Note: the PDK is modified. The flow below ran on IHP SG13G2 with a modified .lib file, in which the cells' delays, pin capacitances and power were randomly rescaled. The results are therefore not those of the original IHP SG13G2. The other PDK files (.lef, .gds, wire RC) are unchanged.

File: config.mk
export PLATFORM = ihp-sg13g2
export DESIGN_NAME = rotate_pipe
export DESIGN_NICKNAME = d
export VERILOG_FILES = /design/src/rtl/rotate_pkg.sv /design/src/rtl/rotate_stage.sv /design/src/rtl/rotate_pipe.sv
export SDC_FILE = /design/constraint.sdc
export NUM_CORES = 1
export LEC_CHECK = 0
export ABC_AREA = 1
export ABC_CLOCK_PERIOD_IN_PS = 1500
export BUFFER_PORTS_ARGS = -buffer_cell sg13g2_buf_2
export CELL_PAD_IN_SITES_DETAIL_PLACEMENT = 0
export CELL_PAD_IN_SITES_GLOBAL_PLACEMENT = 1
export CORE_MARGIN = 35
export CORE_UTILIZATION = 42
export CTS_CLUSTER_DIAMETER = 100
export DETAILED_ROUTE_END_ITERATION = 8
export LIB_FILES = /design/modified/sg13g2_stdcell_typ_1p20V_25C.lib
export PLACE_DENSITY = 0.87
export SLEW_MARGIN = 25
export SYNTH_ARGS = -nofsm -noshare
export SYNTH_HDL_FRONTEND = slang
export SYNTH_SLANG_ARGS = --single-unit
export TNS_END_PERCENT = 30
File: constraint.sdc
create_clock -name clk -period 1.5 [get_ports clk]
set_clock_uncertainty 0.05 [all_clocks]
set_input_delay 0.15 -clock clk [delete_from_list [all_inputs] [get_ports clk]]
set_output_delay 0.15 -clock clk [all_outputs]
set_load 0.005 [all_outputs]
File: src/rtl/rotate_pkg.sv
// rotate_pkg: operation encoding shared by the rotate/shift pipeline
package rotate_pkg;
  typedef enum logic [1:0] {
    OP_ROL = 2'b00,
    OP_ROR = 2'b01,
    OP_SHL = 2'b10,
    OP_SHR = 2'b11
  } op_t;
endpackage

File: src/rtl/rotate_stage.sv
// rotate_stage: combinational move by 2^I in the op's direction when en is set
module rotate_stage
  import rotate_pkg::*;
#(
  parameter int WIDTH = 32,
  parameter int I = 0
) (
  input  logic [WIDTH-1:0] x,
  input  logic             en,
  input  op_t              op,
  output logic [WIDTH-1:0] y
);
  localparam int S = 1 << I;
  always_comb
    y = !en ? x :
        op == OP_ROL ? {x[WIDTH-1-S:0], x[WIDTH-1:WIDTH-S]} :
        op == OP_ROR ? {x[S-1:0], x[WIDTH-1:S]} :
        op == OP_SHL ? {x[WIDTH-1-S:0], {S{1'b0}}} :
                       {{S{1'b0}}, x[WIDTH-1:S]};
endmodule

File: src/rtl/rotate_pipe.sv
// rotate_pipe: pipelined barrel rotate/shift, one amount bit per stage, valid/ready with bubble collapse
module rotate_pipe
  import rotate_pkg::*;
#(
  parameter int WIDTH = 32,
  localparam int KW = $clog2(WIDTH)
) (
  input  logic             clk,
  input  logic             rst_n,
  input  logic             flush,
  input  logic             in_valid,
  output logic             in_ready,
  input  logic [WIDTH-1:0] x,
  input  logic [KW-1:0]    k,
  input  logic [1:0]       op,
  output logic             out_valid,
  input  logic             out_ready,
  output logic [WIDTH-1:0] o
);
  typedef struct packed {
    logic [WIDTH-1:0] data;
    logic [KW-1:0]    amt;
    op_t              op;
  } beat_t;
  beat_t st [KW];
  beat_t nx [KW];
  logic [KW-1:0] v;
  logic [KW-1:0] rdy;
  logic [KW-1:0] vin;
  logic unused_tail;
  assign vin = {v[KW-2:0], in_valid};
  for (genvar g = 0; g < KW; g++) begin : g_stage
    beat_t src;
    logic [WIDTH-1:0] y;
    if (g == 0) begin : g_in
      assign src = '{data: x, amt: k, op: op_t'(op)};
    end else begin : g_mid
      assign src = st[g-1];
    end
    // stage g may load whenever some stage at or after it can make room
    assign rdy[g] = out_ready | ~&v[KW-1:g];
    rotate_stage #(.WIDTH(WIDTH), .I(g)) u_stage (
      .x (src.data),
      .en(src.amt[g]),
      .op(src.op),
      .y (y)
    );
    assign nx[g] = '{data: y, amt: src.amt, op: src.op};
  end
  always_ff @(posedge clk or negedge rst_n)
    if (!rst_n) begin
      v <= '0;
      for (int i = 0; i < KW; i++) st[i] <= '0;
    end else if (flush) v <= '0;
    else
      for (int i = 0; i < KW; i++)
        if (rdy[i]) begin
          v[i]  <= vin[i];
          st[i] <= nx[i];
        end
  assign in_ready    = rdy[0];
  assign out_valid   = v[KW-1];
  assign o           = st[KW-1].data;
  assign unused_tail = ^{st[KW-1].amt, st[KW-1].op};
endmodule

File: ihp-sg13g2_excerpts/config.mk
# Excerpt of ihp-sg13g2/config.mk
# A value set with ?= is a default, which the design's own settings replace.
export DONT_USE_CELLS += \
sg13g2_lgcp_1 \
sg13g2_sighold \
sg13g2_slgcp_1 \
sg13g2_dfrbp_2
export CORE_MARGIN ?= 17.5
export PLACE_DENSITY ?= 0.65
export MIN_ROUTING_LAYER    ?= Metal2
export MAX_ROUTING_LAYER    ?= Metal5
File: ihp-sg13g2_excerpts/tech.lef
# Excerpt of ihp-sg13g2/lef/sg13g2_tech.lef
LAYER Metal2
  TYPE ROUTING ;
  DIRECTION VERTICAL ;
  PITCH 0.48 ;
  WIDTH 0.20 ;
END Metal2
LAYER Metal3
  TYPE ROUTING ;
  DIRECTION HORIZONTAL ;
  PITCH 0.42 ;
  WIDTH 0.20 ;
END Metal3
LAYER Metal4
  TYPE ROUTING ;
  DIRECTION VERTICAL ;
  PITCH 0.48 ;
  WIDTH 0.20 ;
END Metal4
LAYER Metal5
  TYPE ROUTING ;
  DIRECTION HORIZONTAL ;
  PITCH 0.42 ;
  WIDTH 0.20 ;
END Metal5
# Excerpt of ihp-sg13g2/lef/sg13g2_stdcell.lef
SITE CoreSite
  CLASS CORE ;
  SIZE 0.48 BY 3.78 ;
END CoreSite
File: ihp-sg13g2_excerpts/setRC.tcl
# Excerpt of ihp-sg13g2/setRC.tcl
# Resistance in kohm and capacitance in pF, per um of wire. Final timing uses extracted values instead.
set_layer_rc -layer Metal2 -resistance 2.53519E-03 -capacitance 1.69121E-04
set_layer_rc -layer Metal3 -resistance 1.54329E-03 -capacitance 1.82832E-04
set_layer_rc -layer Metal4 -resistance 6.31424E-04 -capacitance 1.66454E-04
set_layer_rc -layer Metal5 -resistance 6.84051E-04 -capacitance 8.57431E-05
set_wire_rc -signal -resistance 2.07259E-03 -capacitance 1.73072E-04
set_wire_rc -clock -resistance 2.48603E-03 -capacitance 1.44812E-04
File: ihp-sg13g2_excerpts/modified/cells.lib
/* modified .lib: these are not the original PDK's values */
/* Excerpt of the modified library that the flow read. It holds, for a selection of cell families,
   the type with the most total area after synthesis (run 1). Some cells of the worst setup path
   after synthesis (run 1) are included. Some of that path's arcs have their delay table, with only
   the index points near the path's slews and loads. Further tables are examples, with their first
   few index points only. Everything else is left out. */
/* /design/modified/sg13g2_stdcell_typ_1p20V_25C.lib (modified) */
library (sg13g2_stdcell_typ_1p20V_25C) {
  delay_model : table_lookup;
  capacitive_load_unit (1,pf);
  leakage_power_unit : "1pW";
  time_unit : "1ns";
  voltage_unit : "1V";
  nom_voltage : 1.2;
  power_lut_template (POWER_7x7ds1) {
    variable_1 : input_transition_time;
    variable_2 : total_output_net_capacitance;
  }
  lu_table_template (TIMING_DELAY_7x7ds1) {
    variable_1 : input_net_transition;
    variable_2 : total_output_net_capacitance;
  }
  power_lut_template (passive_POWER_7x1ds1) {
    variable_1 : input_transition_time;
  }
  cell (sg13g2_a21oi_1) {
    area : 9.072;
    cell_leakage_power : 78.9891;
    pin (Y) {
      direction : "output";
      function : "!((A1*A2)+B1)";
      max_capacitance : 0.3;
      timing () {
        related_pin : "A1";
        timing_sense : negative_unate;
        timing_type : combinational;
        cell_rise (TIMING_DELAY_7x7ds1) {
          index_1 ("0.0186, 0.0966, 0.174");
          index_2 ("0.001, 0.0234, 0.039");
          values ( \
            "0.0727108, 0.27699, 0.416541", \
            "0.112604, 0.327301, 0.467509", \
            "0.134442, 0.369601, 0.511593" \
          );
        }
      }
    }
    pin (A1) {
      direction : "input";
      capacitance : 0.00271253;
    }
    pin (A2) {
      direction : "input";
      capacitance : 0.00274454;
    }
    pin (B1) {
      direction : "input";
      capacitance : 0.00259046;
    }
  }
  cell (sg13g2_buf_1) {
    area : 7.2576;
    cell_leakage_power : 105.904;
    pin (X) {
      direction : "output";
      function : "A";
      max_capacitance : 0.3;
    }
    pin (A) {
      direction : "input";
      capacitance : 0.00185598;
    }
  }
  cell (sg13g2_buf_16) {
    area : 45.36;
    pin (X) {
      direction : "output";
      function : "A";
      max_capacitance : 4.8;
      timing () {
        related_pin : "A";
        timing_sense : positive_unate;
        timing_type : combinational;
        cell_fall (TIMING_DELAY_7x7ds1) {
          index_1 ("0.0186, 0.0966, 0.174");
          index_2 ("0.001, 0.3744, 0.624");
          values ( \
            "0.0890033, 0.18268, 0.23309", \
            "0.141221, 0.236722, 0.287008", \
            "0.175892, 0.274272, 0.324727" \
          );
        }
      }
    }
    pin (A) {
      direction : "input";
      capacitance : 0.0139809;
    }
  }
  cell (sg13g2_buf_8) {
    area : 23.5872;
    pin (X) {
      direction : "output";
      function : "A";
      max_capacitance : 2.4;
      timing () {
        related_pin : "A";
        timing_sense : positive_unate;
        timing_type : combinational;
        cell_rise (TIMING_DELAY_7x7ds1) {
          index_1 ("0.0966, 0.174");
          index_2 ("0.001, 0.1872");
          values ( \
            "0.132087, 0.23645", \
            "0.166769, 0.273901" \
          );
        }
      }
    }
    pin (A) {
      direction : "input";
      capacitance : 0.00702394;
    }
  }
  cell (sg13g2_dfrbpq_1) {
    area : 48.9888;
    cell_leakage_power : 520.726;
    pin (Q) {
      direction : "output";
      function : "IQ";
      max_capacitance : 0.3;
      timing () {
        related_pin : "CLK";
        timing_sense : non_unate;
        timing_type : rising_edge;
        cell_rise (TIMING_DELAY_7x7ds1) {
          index_1 ("0.0186, 0.0966, 0.174");
          index_2 ("0.001, 0.0234, 0.039");
          values ( \
            "0.300119, 0.425388, 0.508554", \
            "0.372255, 0.498628, 0.582017", \
            "0.42154, 0.54768, 0.631048" \
          );
        }
      }
    }
    pin (CLK) {
      direction : "input";
      capacitance : 0.00204956;
      internal_power () {
        rise_power (passive_POWER_7x1ds1) {
          index_1 ("0.0186, 0.0966, 0.174");
          values ( \
            "0.020547, 0.0198285, 0.0198776" \
          );
        }
      }
    }
    pin (D) {
      direction : "input";
      capacitance : 0.00105052;
    }
    pin (RESET_B) {
      direction : "input";
      capacitance : 0.00376413;
    }
    ff (IQ,IQN) {
      clear : "RESET_B'";
      clocked_on : "CLK";
      next_state : "D";
    }
  }
  cell (sg13g2_inv_1) {
    area : 5.4432;
    cell_leakage_power : 48.5125;
    pin (Y) {
      direction : "output";
      function : "!(A)";
      max_capacitance : 0.3;
      timing () {
        related_pin : "A";
        timing_sense : negative_unate;
        timing_type : combinational;
        cell_rise (TIMING_DELAY_7x7ds1) {
          index_1 ("0.0186, 0.0966");
          index_2 ("0.001, 0.0234");
          values ( \
            "0.0310527, 0.128194", \
            "0.0601484, 0.192342" \
          );
        }
      }
    }
    pin (A) {
      direction : "input";
      capacitance : 0.00215059;
    }
  }
  cell (sg13g2_nand2_1) {
    area : 7.2576;
    cell_leakage_power : 63.3716;
    pin (Y) {
      direction : "output";
      function : "!(A*B)";
      max_capacitance : 0.3;
      internal_power () {
        related_pin : "B";
        rise_power (POWER_7x7ds1) {
          index_1 ("0.0186, 0.0966");
          index_2 ("0.001, 0.0234");
          values ( \
            "0.0025895, 0.00278536", \
            "0.00238699, 0.00260465" \
          );
        }
      }
    }
    pin (A) {
      direction : "input";
      capacitance : 0.00308795;
    }
    pin (B) {
      direction : "input";
      capacitance : 0.00318659;
    }
  }
  cell (sg13g2_nand4_1) {
    area : 10.8864;
    pin (Y) {
      direction : "output";
      function : "!(A*B*C*D)";
      max_capacitance : 0.3;
      timing () {
        related_pin : "C";
        timing_sense : negative_unate;
        timing_type : combinational;
        cell_fall (TIMING_DELAY_7x7ds1) {
          index_1 ("0.0966, 0.174");
          index_2 ("0.001, 0.0234");
          values ( \
            "0.103792, 0.284231", \
            "0.121535, 0.310038" \
          );
        }
      }
    }
    pin (A) {
      direction : "input";
      capacitance : 0.003072;
    }
    pin (B) {
      direction : "input";
      capacitance : 0.00322106;
    }
    pin (C) {
      direction : "input";
      capacitance : 0.0032411;
    }
    pin (D) {
      direction : "input";
      capacitance : 0.00320929;
    }
  }
  cell (sg13g2_nor2b_2) {
    area : 12.7008;
    pin (Y) {
      direction : "output";
      function : "!(A+!B_N)";
      max_capacitance : 0.6;
      timing () {
        related_pin : "A";
        timing_sense : negative_unate;
        timing_type : combinational;
        cell_rise (TIMING_DELAY_7x7ds1) {
          index_1 ("0.0186, 0.0966");
          index_2 ("0.001, 0.0468");
          values ( \
            "0.0319508, 0.173595", \
            "0.0533575, 0.210333" \
          );
        }
        cell_fall (TIMING_DELAY_7x7ds1) {
          index_1 ("0.0186, 0.0966");
          index_2 ("0.001, 0.0468, 0.078");
          values ( \
            "0.0208543, 0.0792604, 0.116783", \
            "0.0408673, 0.127308, 0.167883" \
          );
        }
      }
    }
    pin (A) {
      direction : "input";
      capacitance : 0.00425374;
    }
    pin (B_N) {
      direction : "input";
      capacitance : 0.00201035;
    }
  }
  cell (sg13g2_nor3_1) {
    area : 9.072;
    cell_leakage_power : 56.0996;
    pin (Y) {
      direction : "output";
      function : "!(A+B+C)";
      max_capacitance : 0.3;
    }
    pin (A) {
      direction : "input";
      capacitance : 0.00225823;
    }
    pin (B) {
      direction : "input";
      capacitance : 0.00226669;
    }
    pin (C) {
      direction : "input";
      capacitance : 0.00217407;
    }
  }
  cell (sg13g2_nor3_2) {
    area : 16.3296;
    pin (Y) {
      direction : "output";
      function : "!(A+B+C)";
      max_capacitance : 0.6;
      timing () {
        related_pin : "C";
        timing_sense : negative_unate;
        timing_type : combinational;
        cell_rise (TIMING_DELAY_7x7ds1) {
          index_1 ("0.174, 0.3294");
          index_2 ("0.001, 0.0468");
          values ( \
            "0.0871427, 0.325986", \
            "0.107524, 0.38772" \
          );
        }
      }
    }
    pin (A) {
      direction : "input";
      capacitance : 0.00431977;
    }
    pin (B) {
      direction : "input";
      capacitance : 0.00431385;
    }
    pin (C) {
      direction : "input";
      capacitance : 0.00417889;
    }
  }
  cell (sg13g2_o21ai_1) {
    area : 9.072;
    cell_leakage_power : 79.7832;
    pin (Y) {
      direction : "output";
      function : "!((A1+A2)*B1)";
      max_capacitance : 0.3;
      timing () {
        related_pin : "A1";
        timing_sense : negative_unate;
        timing_type : combinational;
        cell_rise (TIMING_DELAY_7x7ds1) {
          index_1 ("0.0186, 0.0966");
          index_2 ("0.001, 0.0234");
          values ( \
            "0.0888992, 0.297424", \
            "0.126813, 0.340523" \
          );
        }
      }
      internal_power () {
        related_pin : "B1";
        rise_power (POWER_7x7ds1) {
          index_1 ("0.0186, 0.0966");
          index_2 ("0.001, 0.0234");
          values ( \
            "0.00181245, 0.00236207", \
            "0.00164831, 0.00210947" \
          );
        }
      }
    }
    pin (A1) {
      direction : "input";
      capacitance : 0.00252866;
    }
    pin (A2) {
      direction : "input";
      capacitance : 0.00250545;
    }
    pin (B1) {
      direction : "input";
      capacitance : 0.00240722;
    }
  }
}
(results with the modified .lib)
[Yosys cells after proc, flatten, opt, wreduce, memory -nomap -nowiden]
Index checks and enable logic that the tools add are counted.
Storage, ports and cells
  flip-flop bits (word level): 193
  input port bits: 44
  output and inout port bits: 34
  word-level logic and storage cells: 84
Operators by class
  equal/unequal tests: 10
  mux-type cells: 26
  bitwise operators: 6
  reduce and logical (&&, ||, !) cells: 24
Operator list (number)
  32-bit two-way mux: 20
  2-bit AND reduction: 6
  2-bit by 1-bit equality test with 1-bit output, second input constant: 5
  2-bit equality test, second input constant: 5
  2-bit zero test: 5
  2-bit nonzero test: 5
  1-bit zero test: 5
  1-bit two-way mux: 5
  5-bit two-way mux: 1
  1-bit bitwise OR: 5
  5-bit AND reduction: 1
  4-bit AND reduction: 1
  3-bit AND reduction: 1
  1-bit inverter: 1

[Logic depth before layout (Yosys ltp)]
Gate-level depths: netlist (run 1).
  word-level depth: 5
  mapped depth: 9

[Hierarchy]
A second synthesis (run 1) with hierarchy kept.
Unflattened totals
  cell total of the unflattened synthesis: 1708
  area, all modules: 23070.1 um^2
By module, submodules not included
  rotate_pipe: instances 1, cells each 688, area each 13871.1 um^2
  rotate_stage (g_stage[3].u_stage): instances 1, cells each 217, area each 1916.0 um^2
  rotate_stage (g_stage[0].u_stage): instances 1, cells each 209, area each 1914.2 um^2
  rotate_stage (g_stage[2].u_stage): instances 1, cells each 211, area each 1901.5 um^2
  rotate_stage (g_stage[1].u_stage): instances 1, cells each 210, area each 1850.7 um^2
  rotate_stage (g_stage[4].u_stage): instances 1, cells each 173, area each 1616.6 um^2

[Worst setup path before layout (run 1)]
Ideal clock, no wire load.
  path kind: register -> register
  from: reg v[4]
  to: reg st, in the netlist g_stage[1].src[1]
  data arrival time: 1187 ps
  slack: 31 ps
  cell stages (with the launch flop): 9
  cell sequence: dfrbpq_1 -> nand4_1 -> nor3_2 -> buf_8 -> nor2b_2 -> buf_8 -> buf_16 -> nor2b_2 -> nor2_1
On the way
  cells in the longest elaborated chain, start to end: 4
RTL lines
  from (decl): RTL line rotate_pipe.sv:27  | logic [KW-1:0] v;
  from (signal, indexed assignment): RTL line rotate_pipe.sv:58  | v[i] <= vin[i];
  5-bit AND reduction: RTL line rotate_pipe.sv:41  | assign rdy[g] = out_ready | ~&v[KW-1:g];
  1-bit zero test: RTL line rotate_pipe.sv:41
  1-bit bitwise OR: RTL line rotate_pipe.sv:41
  2-bit AND reduction (no line)
  to (signal, indexed assignment): RTL line rotate_pipe.sv:59  | st[i] <= nx[i];
  to (decl): RTL line rotate_pipe.sv:25  | beat_t st [KW];
No other way between the ends.
A chain may end at the register's enable or synchronous reset.

[Worst setup path after layout (run 1)]
  from: reg v[4]
  to: out in_ready
On the way
  cells in the longest elaborated chain, start to end: 3
RTL lines
  5-bit AND reduction: RTL line rotate_pipe.sv:41
  1-bit zero test: RTL line rotate_pipe.sv:41
  1-bit bitwise OR: RTL line rotate_pipe.sv:41
  to (decl): RTL line rotate_pipe.sv:12  | output logic in_ready,
No other way between the ends.

[Cells and area after synthesis (run 1), for the excerpt's cell types]
Cells by type
  dfrbpq_1: number 183, area 8965.0 um^2
  nand2_1: number 633, area 4594.1 um^2
  o21ai_1: number 139, area 1261.0 um^2
  inv_1: number 194, area 1056.0 um^2
  nor3_1: number 59, area 535.2 um^2
  buf_1: number 51, area 370.1 um^2
  nor2b_2: number 21, area 266.7 um^2
  buf_8: number 11, area 259.5 um^2
  buf_16: number 2, area 90.7 um^2
  a21oi_1: number 3, area 27.2 um^2
  nor3_2: number 1, area 16.3 um^2
  nand4_1: number 1, area 10.9 um^2
  other types (11): number 328, area 2894.0 um^2
  total: number 1626, area 20346.7 um^2

[Cell delays on the worst setup path before layout (run 1)]
Ideal clock, no wire load.
Start of the path
  path kind: register -> register
  launch clock arrival: 0.0000 ns
Arcs
  dfrbpq_1: pins CLK to Q, edge in and out rise to rise, input transition 0.0000 ns, load 0.0134 pF, cell delay 0.3521 ns, arrival at the output 0.3521 ns
  nand4_1: pins C to Y, edge in and out rise to fall, input transition 0.1243 ns, load 0.0148 pF, cell delay 0.2231 ns, arrival at the output 0.5752 ns
  nor3_2: pins C to Y, edge in and out fall to rise, input transition 0.1968 ns, load 0.0071 pF, cell delay 0.1230 ns, arrival at the output 0.6982 ns
  buf_8: pins A to X, edge in and out rise to rise, input transition 0.1108 ns, load 0.0131 pF, cell delay 0.1453 ns, arrival at the output 0.8434 ns
  nor2b_2: pins A to Y, edge in and out rise to fall, input transition 0.0347 ns, load 0.0098 pF, cell delay 0.0374 ns, arrival at the output 0.8808 ns
  buf_8: pins A to X, edge in and out fall to fall, input transition 0.0352 ns, load 0.0446 pF, cell delay 0.1217 ns, arrival at the output 1.0025 ns
  buf_16: pins A to X, edge in and out fall to fall, input transition 0.0460 ns, load 0.0414 pF, cell delay 0.1175 ns, arrival at the output 1.1200 ns
  nor2b_2: pins A to Y, edge in and out fall to rise, input transition 0.0347 ns, load 0.0022 pF, cell delay 0.0403 ns, arrival at the output 1.1603 ns
  nor2_1: pins B to Y, edge in and out rise to fall, input transition 0.0319 ns, load 0.0011 pF, cell delay 0.0267 ns, arrival at the output 1.1871 ns
End of the path
  data arrival time: 1.1871 ns
  data required time: 1.2183 ns
  slack: 0.0312 ns

(results with the modified .lib)
==> results of run 1 <==
cell families after synthesis:
logic type | synth area share
flip-flops | 0.441
AO/OA/AOI/OAI | 0.0633
AND/OR/NAND/NOR | 0.384
buffers and inverters | 0.113
flip-flops by register name (all words and copies together) (netlist names):
register,count
o,32
g_stage.src,146
v,5
placed cells by master (no fill, tap or decap), types with 40 or more instances in the layout:
cell type,Yosys,final
buf_1,51,165
buf_2,39,152
buf_8,11,55
dfrbpq_1,183,179
dlygate4sd3_1,0,40
inv_1,194,200
nand2_1,633,559
nand2_2,1,75
nand3_1,170,170
nor2_1,73,70
nor3_1,59,57
o21ai_1,139,139
stage by stage:
| stage | cells | hold slack [ns] | total power [W] |
|---|---|---|---|
| 2_1_floorplan | 1626 | 0.245 | 0.0164 |
| 3_3_place_gp | 1856 | 0.352 | 0.0175 |
| 3_5_place_dp | 1856 | 0.347 | 0.0175 |
| 4_1_cts | 1961 | 0.136 | 0.0251 |
| 5_1_grt | 1969 | 0.171 | 0.0259 |
| 6_report | 1969 | 0.172 | 0.0253 |
worst register-to-register path, stage by stage, from the launching register on:
cell,delay [ns]
dfrbpq_2,0.38
nand4_1,0.18
nor3_2,0.14
buf_1,0.14
buf_1,0.10
buf_1,0.09
buf_2,0.16
buf_2,0.19
nor3_1,0.05
nor2_1,0.07
cell usage after synthesis:
cell type and instances:
nand3b_1 4, o21ai_1 139, a21oi_1 3, inv_2 5
nand4_1 1, buf_2 39, buf_16 2, nor2b_1 19
nand3_1 170, buf_4 7, dfrbpq_1 183, inv_1 194
nand2b_1 7, nand2_1 633, nand2_2 1, buf_8 11
nor2_1 73, nor2b_2 21, inv_4 2, nor2_2 1
nor3_1 59, nor3_2 1, buf_1 51
final cells by class:
class / count / area [sq um]
clock buffer: 49 / 1500
clock inverter: 9 / 49.0
multi-input combinational: 1132 / 9390
inverter: 201 / 1170
timing repair buffer: 395 / 4260
sequential: 183 / 8970
fill: 2750 / 22000
timing repair:
action                                 CTS  global route
pin swaps                                8            17
endpoints found under the hold margin   41             0
setup endpoints to repair              163           170
gates resized for setup                 69           110
setup buffers                           12            10
hold buffers                            40             0
final timing paths:
path / start / to / slack (ns) / depth (start not counted)
max: v[4] / in_ready / -0.34 / 6
min: k[0] / g_stage[1].src[22] / 0.17 / 6
max reg2reg: v[4] / g_stage[1].src[17] / -0.27 / 9
min reg2reg: g_stage[2].src[23] / g_stage[2].src[23] / 0.44 / 2
max in group asynchronous: rst_n / g_stage[3].src[25] / 0.54 / 3
min in group asynchronous: rst_n / o[14] / 0.30 / 2
where the power goes:
part           switching (W)  internal, W  total, W
Sequential          0.000376       0.0142    0.0146
Clock                0.00136      0.00610   0.00746
Combinational        0.00149      0.00174   0.00323
layer usage:
layer | wire, um | part of all wire | vias to the layer above
Metal2 | 23200 | 0.53 | 4958
Metal3 | 19200 | 0.44 | 260
Metal1 | - | - | 5872
Metal4 | 1380 | 0.031 | 8
Metal5 | 36 | 0.00082 | -
==> results.ini, run 1 <==
[sta]
finalSetupViolCount=113
fanout_violations=1
totalNegativeSetupSlack_ns=-20.48
worst_pin_slew_ns=0.292
fin_ws_ns=-0.337
post-route-period-util=1.22
slew_violations=0
finalHoldViolCount=0
rsz0062_at_grt=yes
period_needed_ns=1.84
fmax_mhz=544
relSlewSlack=0.883

[power_and_ir_drop]
p_leak_nw=1300
p_per_area_nw_per_um2=997
irDropWorstVdd_v=0.0304

[grt]
grt_max_degree=17
busiest_layer=Metal2
grt_antenna_before_repair=0
overflow=0
use_metal2=0.164
grt_usage=0.0664
grt_pass1_vias=11100
grtUsagemetal3=0.106
grt_pass1_wl_um=68600
use_metal4=0.000448

[drt]
vias=11100
drc=0
firstDrtPassIters=5
wire_per_inst_um=22.3
final_antenna_net_count=0
drt-total-wl_um=43900
drtIter0Drc=644
via_per_inst=5.64

[setup_path]
startpoint_type=register
cp-end-kind=output port
crit_chain=nand4_1 -> nor3_2 -> buf_2 -> buf_8 -> inv_8 -> buf_8
worstPathMaxFanout=4
cpMaxStageDelayCell=dfrbpq_2
cp_top_family=buffers and inverters
path_buf_inv=4
crit_type=reg2out
arrival_ns=1.64
required_ns=1.30
crit_path_max_incr_delay_ns=0.38
cpMostUsedCell=buf_8

[place]
place_ws_ns=-0.0895
dpl_cell_area_sq_um=21900
hpwlAfterDp_um=34100
gp_congestion=0.507
io_buffers=77

[synth]
synthTopCellsByArea=dfrbpq_1 44%, nand2_1 23%, nand3_1 7.6%
syn-num-nets=1670
syn_area_sq_um=20300
syn-instance-count=1626
seq_area_frac_synth=0.441
synth_cell_type_count=23
synth-seq-cells=183
synth_top_area_frac=0.441
yosys_warnings=1
avgSynthCellArea_sq_um=12.5
yosys.area.top_type=dfrbpq_1

[clock_tree]
clkLatencyLatePin_ns=0.51
clock-sinks=183
clock_path_buffers=3
cts_tree=done
ctsRootBufferMaster=buf_8
clk_pin_slew_worst_paths_ns=0.04
cts-htree-levels=5
cts_buffers=49

[cells_and_area]
postLayoutCellArea_sq_um=25300
postLayoutCoreUtil=0.535
area_growth_pct=24.6
fin_nets=2006
final_layout_size_suffix_gt1_frac=0.181
diodes=0

[worst_hold_path]
min_path_type=in2reg

[die]
dieArea_sq_um=84200
start_util=0.430
die_y_um=290
coreArea_sq_um=47400
io_pins=78
tap_cells=0
die_w_um=290
rows=57

[status]
outcome=finished with violations
violations=max-fanout violations, negative setup slack

[job]
max-cap-violations=0

Power figures use the tool's default switching activity.
==> inputs of run 2 (changes only) <==
- CORE_MARGIN: 35 -> 20
(results with the modified .lib)
==> run 2 against run 1 <==
- the flow still finishes with violations (max-fanout violations, negative setup slack)
- sequential power about the same
- design area decreased by 1.3%
- global-route usage up 1.6 points
- register-to-register slack better by 0.09 ns
- wire length decreased by 3.4%
- power decreased by 0.64%
- non-clock buffer count down 3
- die area fell by 20%
- critical path type unchanged
==> results.ini, run 2 (synthesis gave the netlist of run 1 again) <==
[drt]
wl_metal4_um=1340  ; was 1380 um
final_antenna_net_count=0  ; unchanged
wire_per_inst_um=21.6  ; was 22.3 um
firstDrtPassIters=4  ; was 5
wl_metal2_um=22700  ; was 23,200 um
via_per_inst=5.58  ; was 5.64
vias=11000  ; was 11,100
wl_metal3_um=18400  ; was 19,200 um
drc=0  ; unchanged
drtIter0Drc=606  ; was 644
drt-total-wl_um=42400  ; was 43,900 um

[job]
max-cap-violations=0  ; unchanged

[status]
outcome=finished with violations  ; unchanged
violations=max-fanout violations, negative setup slack  ; unchanged

[die]
tap_cells=0  ; unchanged
die_w_um=260  ; was 290 um
io_pins=78  ; unchanged
start_util=0.430  ; unchanged
coreArea_sq_um=47400  ; unchanged
dieArea_sq_um=67700  ; was 84,200 sq um
die_y_um=260  ; was 290 um
rows=57  ; unchanged

[cells_and_area]
layout_commonest_cell=nand2_1  ; unchanged
layout_common_cells=620 x nand2_1, 201 x inv_1, 178 x dfrbpq_1  ; was 559 x nand2_1, 200 x inv_1, 179 x dfrbpq_1
stdcell_count=1966  ; was 1,969
postLayoutCellArea_sq_um=25000  ; was 25,300 sq um
area_growth_pct=22.9  ; was 24.6%
final_layout_size_suffix_gt1_frac=0.161  ; was 0.181
fin_nets=2003  ; was 2,006
fillers=2757  ; was 2,750
postLayoutCoreUtil=0.528  ; was 0.535
diodes=0  ; unchanged
largest_register_ffs=146  ; unchanged

[grt]
grt_pass1_wl_um=68400  ; was 68,600 um
grt_max_degree=17  ; unchanged
grt_usage=0.0823  ; was 0.0664
grt_pass1_vias=11100  ; about the same
overflow=0  ; unchanged
grt_antenna_before_repair=0  ; unchanged

[setup_path]
arrival_ns=1.50  ; was 1.64 ns
cpMostUsedCell=buf_8  ; unchanged
crit_path_max_incr_delay_ns=0.36  ; was 0.38 ns
startpoint_type=register  ; unchanged
worstPathMaxFanout=2  ; was 4
cp-end-kind=output port  ; unchanged
required_ns=1.30  ; about the same
crit_type=reg2out  ; unchanged
crit_chain=nand4_1 -> nor3_2 -> buf_8 -> inv_8 -> buf_8  ; was nand4_1 -> nor3_2 -> buf_2 -> buf_8 -> inv_8 -> buf_8
cp_top_family=flip-flops  ; was buffers and inverters
cpMaxStageDelayCell=dfrbpq_1  ; was dfrbpq_2
path_buf_inv=3  ; was 4

[sta]
worst_pin_slew_ns=0.314  ; was 0.292 ns
fanout_violations=1  ; unchanged
whs_ns=0.0623  ; was 0.172 ns
post-route-period-util=1.13  ; was 1.22
rsz0062_at_grt=yes  ; unchanged
finalHoldViolCount=0  ; unchanged
fmax_mhz=588  ; was 544 MHz
fin_ws_ns=-0.202  ; was -0.337 ns
finalSetupViolCount=119  ; was 113
period_needed_ns=1.70  ; was 1.84 ns
relSlewSlack=0.875  ; was 0.883
slew_violations=0  ; unchanged

[power_and_ir_drop]
irDropWorstVdd_v=0.0350  ; was 0.0304 V
p_leak_nw=1310  ; was 1300 nW
p_per_area_nw_per_um2=1000  ; was 997 nW/um^2

[place]
io_buffers=77  ; unchanged
hpwlAfterDp_um=33000  ; was 34,100 um
dp.cells=1860  ; was 1,856
gp_congestion=0.530  ; was 0.507
dpl_cell_area_sq_um=22000  ; was 21,900 sq um

[clock_tree]
cts-htree-levels=5  ; unchanged
clock-sinks=183  ; unchanged
clk_pin_slew_worst_paths_ns=0.04  ; about the same
cts_tree=done  ; unchanged
clkLatencyLatePin_ns=0.52  ; was 0.51 ns
cts_buffers=49  ; unchanged
clock_path_buffers=3  ; unchanged
ctsRootBufferMaster=buf_8  ; unchanged

[worst_hold_path]
min_path_type=in2reg  ; unchanged

[run 2: changes by cell type in the layout (fill, tap and decap cells not counted), sizes merged]
cell | before | now
buf | 404 | 402
dlygate4sd3 | 40 | 39
[run 2: layout make-up]
type	instances	area [sq um]	share of cell area
Multi-Input combinational cell	1132	9220	0.369
Sequential cell	183	8970	0.359
Timing Repair Buffer	392	4130	0.165
Clock buffer	49	1500	0.0601
Inverter	201	1140	0.0454
Clock inverter	9	49.0	0.00196
[run 2: path summary, 6_finish.rpt]
kind,startpoint,endpoint,slack (ns),cells after the start
worst min-delay path,k[0],g_stage[1].src[10],0.06,5
min in group asynchronous,rst_n,o[17],0.09,1
worst max-delay path,v[3],in_ready,-0.20,5
worst max register to register,v[3],g_stage[1].src[15],-0.18,8
max in group asynchronous,rst_n,g_stage[4].src[19],0.33,4
worst min register to register,g_stage[2].src[31],g_stage[2].src[31],0.43,2
[run 2: stage by stage]
stage / TNS [ns] / worst slack [ns] / total power (W)
finish: -9.68 / -0.202 / 0.0251
global placement: -3.00 / -0.123 / 0.0174
global route: -26.28 / -0.343 / 0.0258
CTS: -8.73 / -0.227 / 0.0251
detailed placement: -13.42 / -0.253 / 0.0175
floorplan: 0 / 0.0312 / 0.0164
[run 2: what timing repair did]
| action | CTS | global route |
|---|---|---|
| setup endpoints to repair | 161 | 174 |
| pin swaps | 12 | 6 |
| hold endpoints to repair | 41 | 0 |
| gates resized for setup | 64 | 70 |
| setup buffers | 6 | 3 |
| hold buffers | 39 | 0 |
| gates cloned | 0 | 0 |
[run 2: metal layers]
metal / GRT usage / up-vias / share of wire
Metal1: - / 5872 / -
Metal2: 0.207 / 4852 / 0.53
Metal3: 0.129 / 238 / 0.43
Metal4: 0.000955 / 0 / 0.032
Metal5: 0 / - / 0
[run 2: worst reg2reg max path: cells and delay by family (launching register included)]
kind | cells | stage delay [ns]
flip-flops | 1 | 0.36
AND/OR/NAND/NOR | 5 | 0.56
buffers and inverters | 3 | 0.49
[run 2: power by group]
part | internal (W) | total [W] | switching, W
Combinational | 0.00166 | 0.00312 | 0.00146
Clock | 0.00610 | 0.00743 | 0.00133
Sequential | 0.0142 | 0.0145 | 0.000348
==> inputs of run 3 (changes only) <==
- CTS_BUF_LIST: not set -> sg13g2_buf_16
- RECOVER_POWER: not set -> 100
- SLEW_MARGIN: 25 -> 40
(results with the modified .lib)
==> run 3 against run 2 <==
- the run still ends with max-fanout violations, negative setup slack unresolved
- global-route usage about the same
- setup slack better by 0.040 ns
- die area did not move
- design area grew 1.3%
- sequential cell count did not move
- hold slack better by 0.0097 ns
- first-iteration DRC count fell by 8.4%
- largest cell class unchanged
==> results.ini, run 3 (synthesis gave the netlist of run 1 again) <==
[power_and_ir_drop]
p_int_w=0.0249  ; was 0.0220 W
p_per_area_nw_per_um2=1110  ; was 1000 nW/um^2
p_leak_nw=1310  ; about the same
finalPower_w=0.0283  ; was 0.0251 W
p_comb_frac=0.108  ; was 0.124
irDropWorstVdd_v=0.0521  ; was 0.0350 V
switching_power_w=0.00338  ; was 0.00314 W
netSwitchingFraction=0.120  ; was 0.125
seq_power_share=0.516  ; was 0.580
pwr-share-clk=0.376  ; was 0.296

[setup_path]
startpoint_type=register  ; unchanged
crit_chain=buf_2 -> buf_8 -> nand2_2 -> nor2_2 -> nor2_2 -> buf_2 -> buf_2 -> nand2_1 -> nand2_1  ; was nand4_1 -> nor3_2 -> buf_8 -> inv_8 -> buf_8
cpMostUsedCell=buf_2  ; was buf_8
arrival_ns=1.78  ; was 1.50 ns
reg2reg_to=g_stage[4].src[23]  ; was g_stage[1].src[15]
cp-end-kind=register  ; was output port
required_ns=1.62  ; was 1.30 ns
ff2ff_path_depth=9  ; was 8
r2r_slack_ns=-0.16  ; was -0.18 ns
cp_top_family=buffers and inverters  ; was flip-flops
cpMaxStageDelayCell=dfrbpq_2  ; was dfrbpq_1
r2r_start=v[4]  ; was v[3]
crit_start=v[4]  ; was v[3]
endpoint=g_stage[4].src[23]  ; was in_ready
path_depth=9  ; was 5
path_buf_inv=4  ; was 3
worstPathMaxFanout=6  ; was 2
crit_type=reg2reg  ; was reg2out
crit_path_max_incr_delay_ns=0.35  ; was 0.36 ns

[place]
io_buffers=77  ; unchanged
hpwlAfterDp_um=33000  ; unchanged
place_ws_ns=-0.253  ; unchanged
dpl_cell_area_sq_um=22000  ; unchanged
gp_congestion=0.530  ; unchanged

[cells_and_area]
postLayoutCellArea_sq_um=25400  ; was 25,000 sq um
fin_nets=1971  ; was 2,003
layout_common_cells=615 x nand2_1, 201 x inv_1, 185 x buf_1  ; was 620 x nand2_1, 201 x inv_1, 178 x dfrbpq_1
largest_register_ffs=146  ; unchanged
diodes=0  ; unchanged
postLayoutCoreUtil=0.535  ; was 0.528
fillers=2718  ; was 2,757
final_layout_size_suffix_gt1_frac=0.152  ; was 0.161
multi_input_area_sq_um=9240  ; was 9220 sq um
regArea_sq_um=8980  ; was 8970 sq um
layout_commonest_cell=nand2_1  ; unchanged
area_growth_pct=24.6  ; was 22.9%

[sta]
period_needed_ns=1.66  ; was 1.70 ns
fin_ws_ns=-0.161  ; was -0.202 ns
slew_violations=0  ; unchanged
relSlewSlack=0.841  ; was 0.875
worst_pin_slew_ns=0.398  ; was 0.314 ns
fmax_mhz=602  ; was 588 MHz
finalSetupViolCount=98  ; was 119
rsz0062_at_grt=yes  ; unchanged
fanout_violations=1  ; unchanged
whs_ns=0.0720  ; was 0.0623 ns
post-route-period-util=1.11  ; was 1.13
finalHoldViolCount=0  ; unchanged

[clock_tree]
ctsRootBufferMaster=buf_16  ; was buf_8
clock_path_buffers=3  ; unchanged
cts_tree=done  ; unchanged
clkLatencyLatePin_ns=0.40  ; was 0.52 ns
clk_pin_slew_worst_paths_ns=0.03  ; was 0.04 ns
cts-htree-levels=5  ; unchanged
cts_buffers=49  ; unchanged
clock-sinks=183  ; unchanged

[drt]
firstDrtPassIters=5  ; was 4
wire_per_inst_um=21.9  ; was 21.6 um
drt-total-wl_um=42400  ; about the same
vias=10800  ; was 11,000
drtIter0Drc=555  ; was 606
drc=0  ; unchanged
via_per_inst=5.61  ; was 5.58
final_antenna_net_count=0  ; unchanged

[die]
die_y_um=260  ; unchanged
die_w_um=260  ; unchanged
tap_cells=0  ; unchanged
dieArea_sq_um=67700  ; unchanged
coreArea_sq_um=47400  ; unchanged
start_util=0.430  ; unchanged
io_pins=78  ; unchanged
rows=57  ; unchanged

[grt]
overflow=0  ; unchanged
grt_usage=0.0820  ; was 0.0823
grt_antenna_before_repair=0  ; unchanged
grt_pass1_wl_um=67900  ; was 68,400 um
grt_pass1_vias=11000  ; was 11,100
grt_max_degree=17  ; unchanged

[status]
violations=max-fanout violations, negative setup slack  ; unchanged
outcome=finished with violations  ; unchanged

[job]
max-cap-violations=0  ; unchanged

[worst_hold_path]
min_path_type=in2reg  ; unchanged

-- run 3: cell types whose count changed in the layout (fill, tap and decap cells not counted), sizes merged --
cell,delta
dlygate4sd3,-32
-- run 3: through the flow --
step,std cells,setup TNS (ns)
after floorplan,1626,0
after global placement,1859,-3.00
after detailed placement,1860,-13.42
after CTS,1933,-5.81
after global routing,1934,-19.10
final,1934,-4.99
-- run 3: timing repair --
action,CTS,global route
setup buffers,8,2
hold endpoints to repair,7,0
resized for setup,71,90
endpoints found under the setup margin,164,173
hold buffers,7,0
pin swaps,13,10
-- run 3: worst min path at each step --
stage | cells past startpoint | end | startpoint
floorplan | 2 | v[0] | in_valid
global placement | 3 | v[0] | in_valid
detailed placement | 3 | v[0] | in_valid
CTS | 5 | g_stage[1].src[21] | x[14]
global route | 5 | g_stage[1].src[30] | x[23]
finish | 5 | g_stage[1].src[36] | x[29]
-- run 3: area by class of cell --
| cell class | count | area share |
|---|---|---|
| clock buffers | 49 | 0.0877 |
| clock inverters | 9 | 0.00193 |
| inverters | 201 | 0.0451 |
| multi-input cells | 1132 | 0.364 |
| flip-flops and latches | 183 | 0.354 |
| repair buffers | 360 | 0.147 |
-- run 3: power by group through the flow --
| stage | Clock, W | Sequential [W] | Combinational [W] |
|---|---|---|---|
| 2_1_floorplan | 0 | 0.0145 | 0.00184 |
| 3_3_place_gp | 0 | 0.0147 | 0.00278 |
| 3_5_place_dp | 0 | 0.0147 | 0.00283 |
| 4_1_cts | 0.0107 | 0.0146 | 0.00296 |
| 5_1_grt | 0.0109 | 0.0146 | 0.00338 |
| 6_report | 0.0106 | 0.0146 | 0.00304 |
-- run 3: worst min-delay path, stage by stage --
cell     delay, ns
buf_2         0.08
nand2_1       0.05
nand2_1       0.04
nor3_1        0.04
nor2_1        0.05
-- run 3: layer usage --
| layer | GRT usage | vias to the layer above | wire length (um) |
|---|---|---|---|
| Metal3 | 0.130 | 236 | 18400 |
| Metal5 | 0 | - | 36 |
| Metal4 | 0.000701 | 2 | 1380 |
| Metal2 | 0.204 | 4795 | 22500 |
| Metal1 | - | 5813 | - |
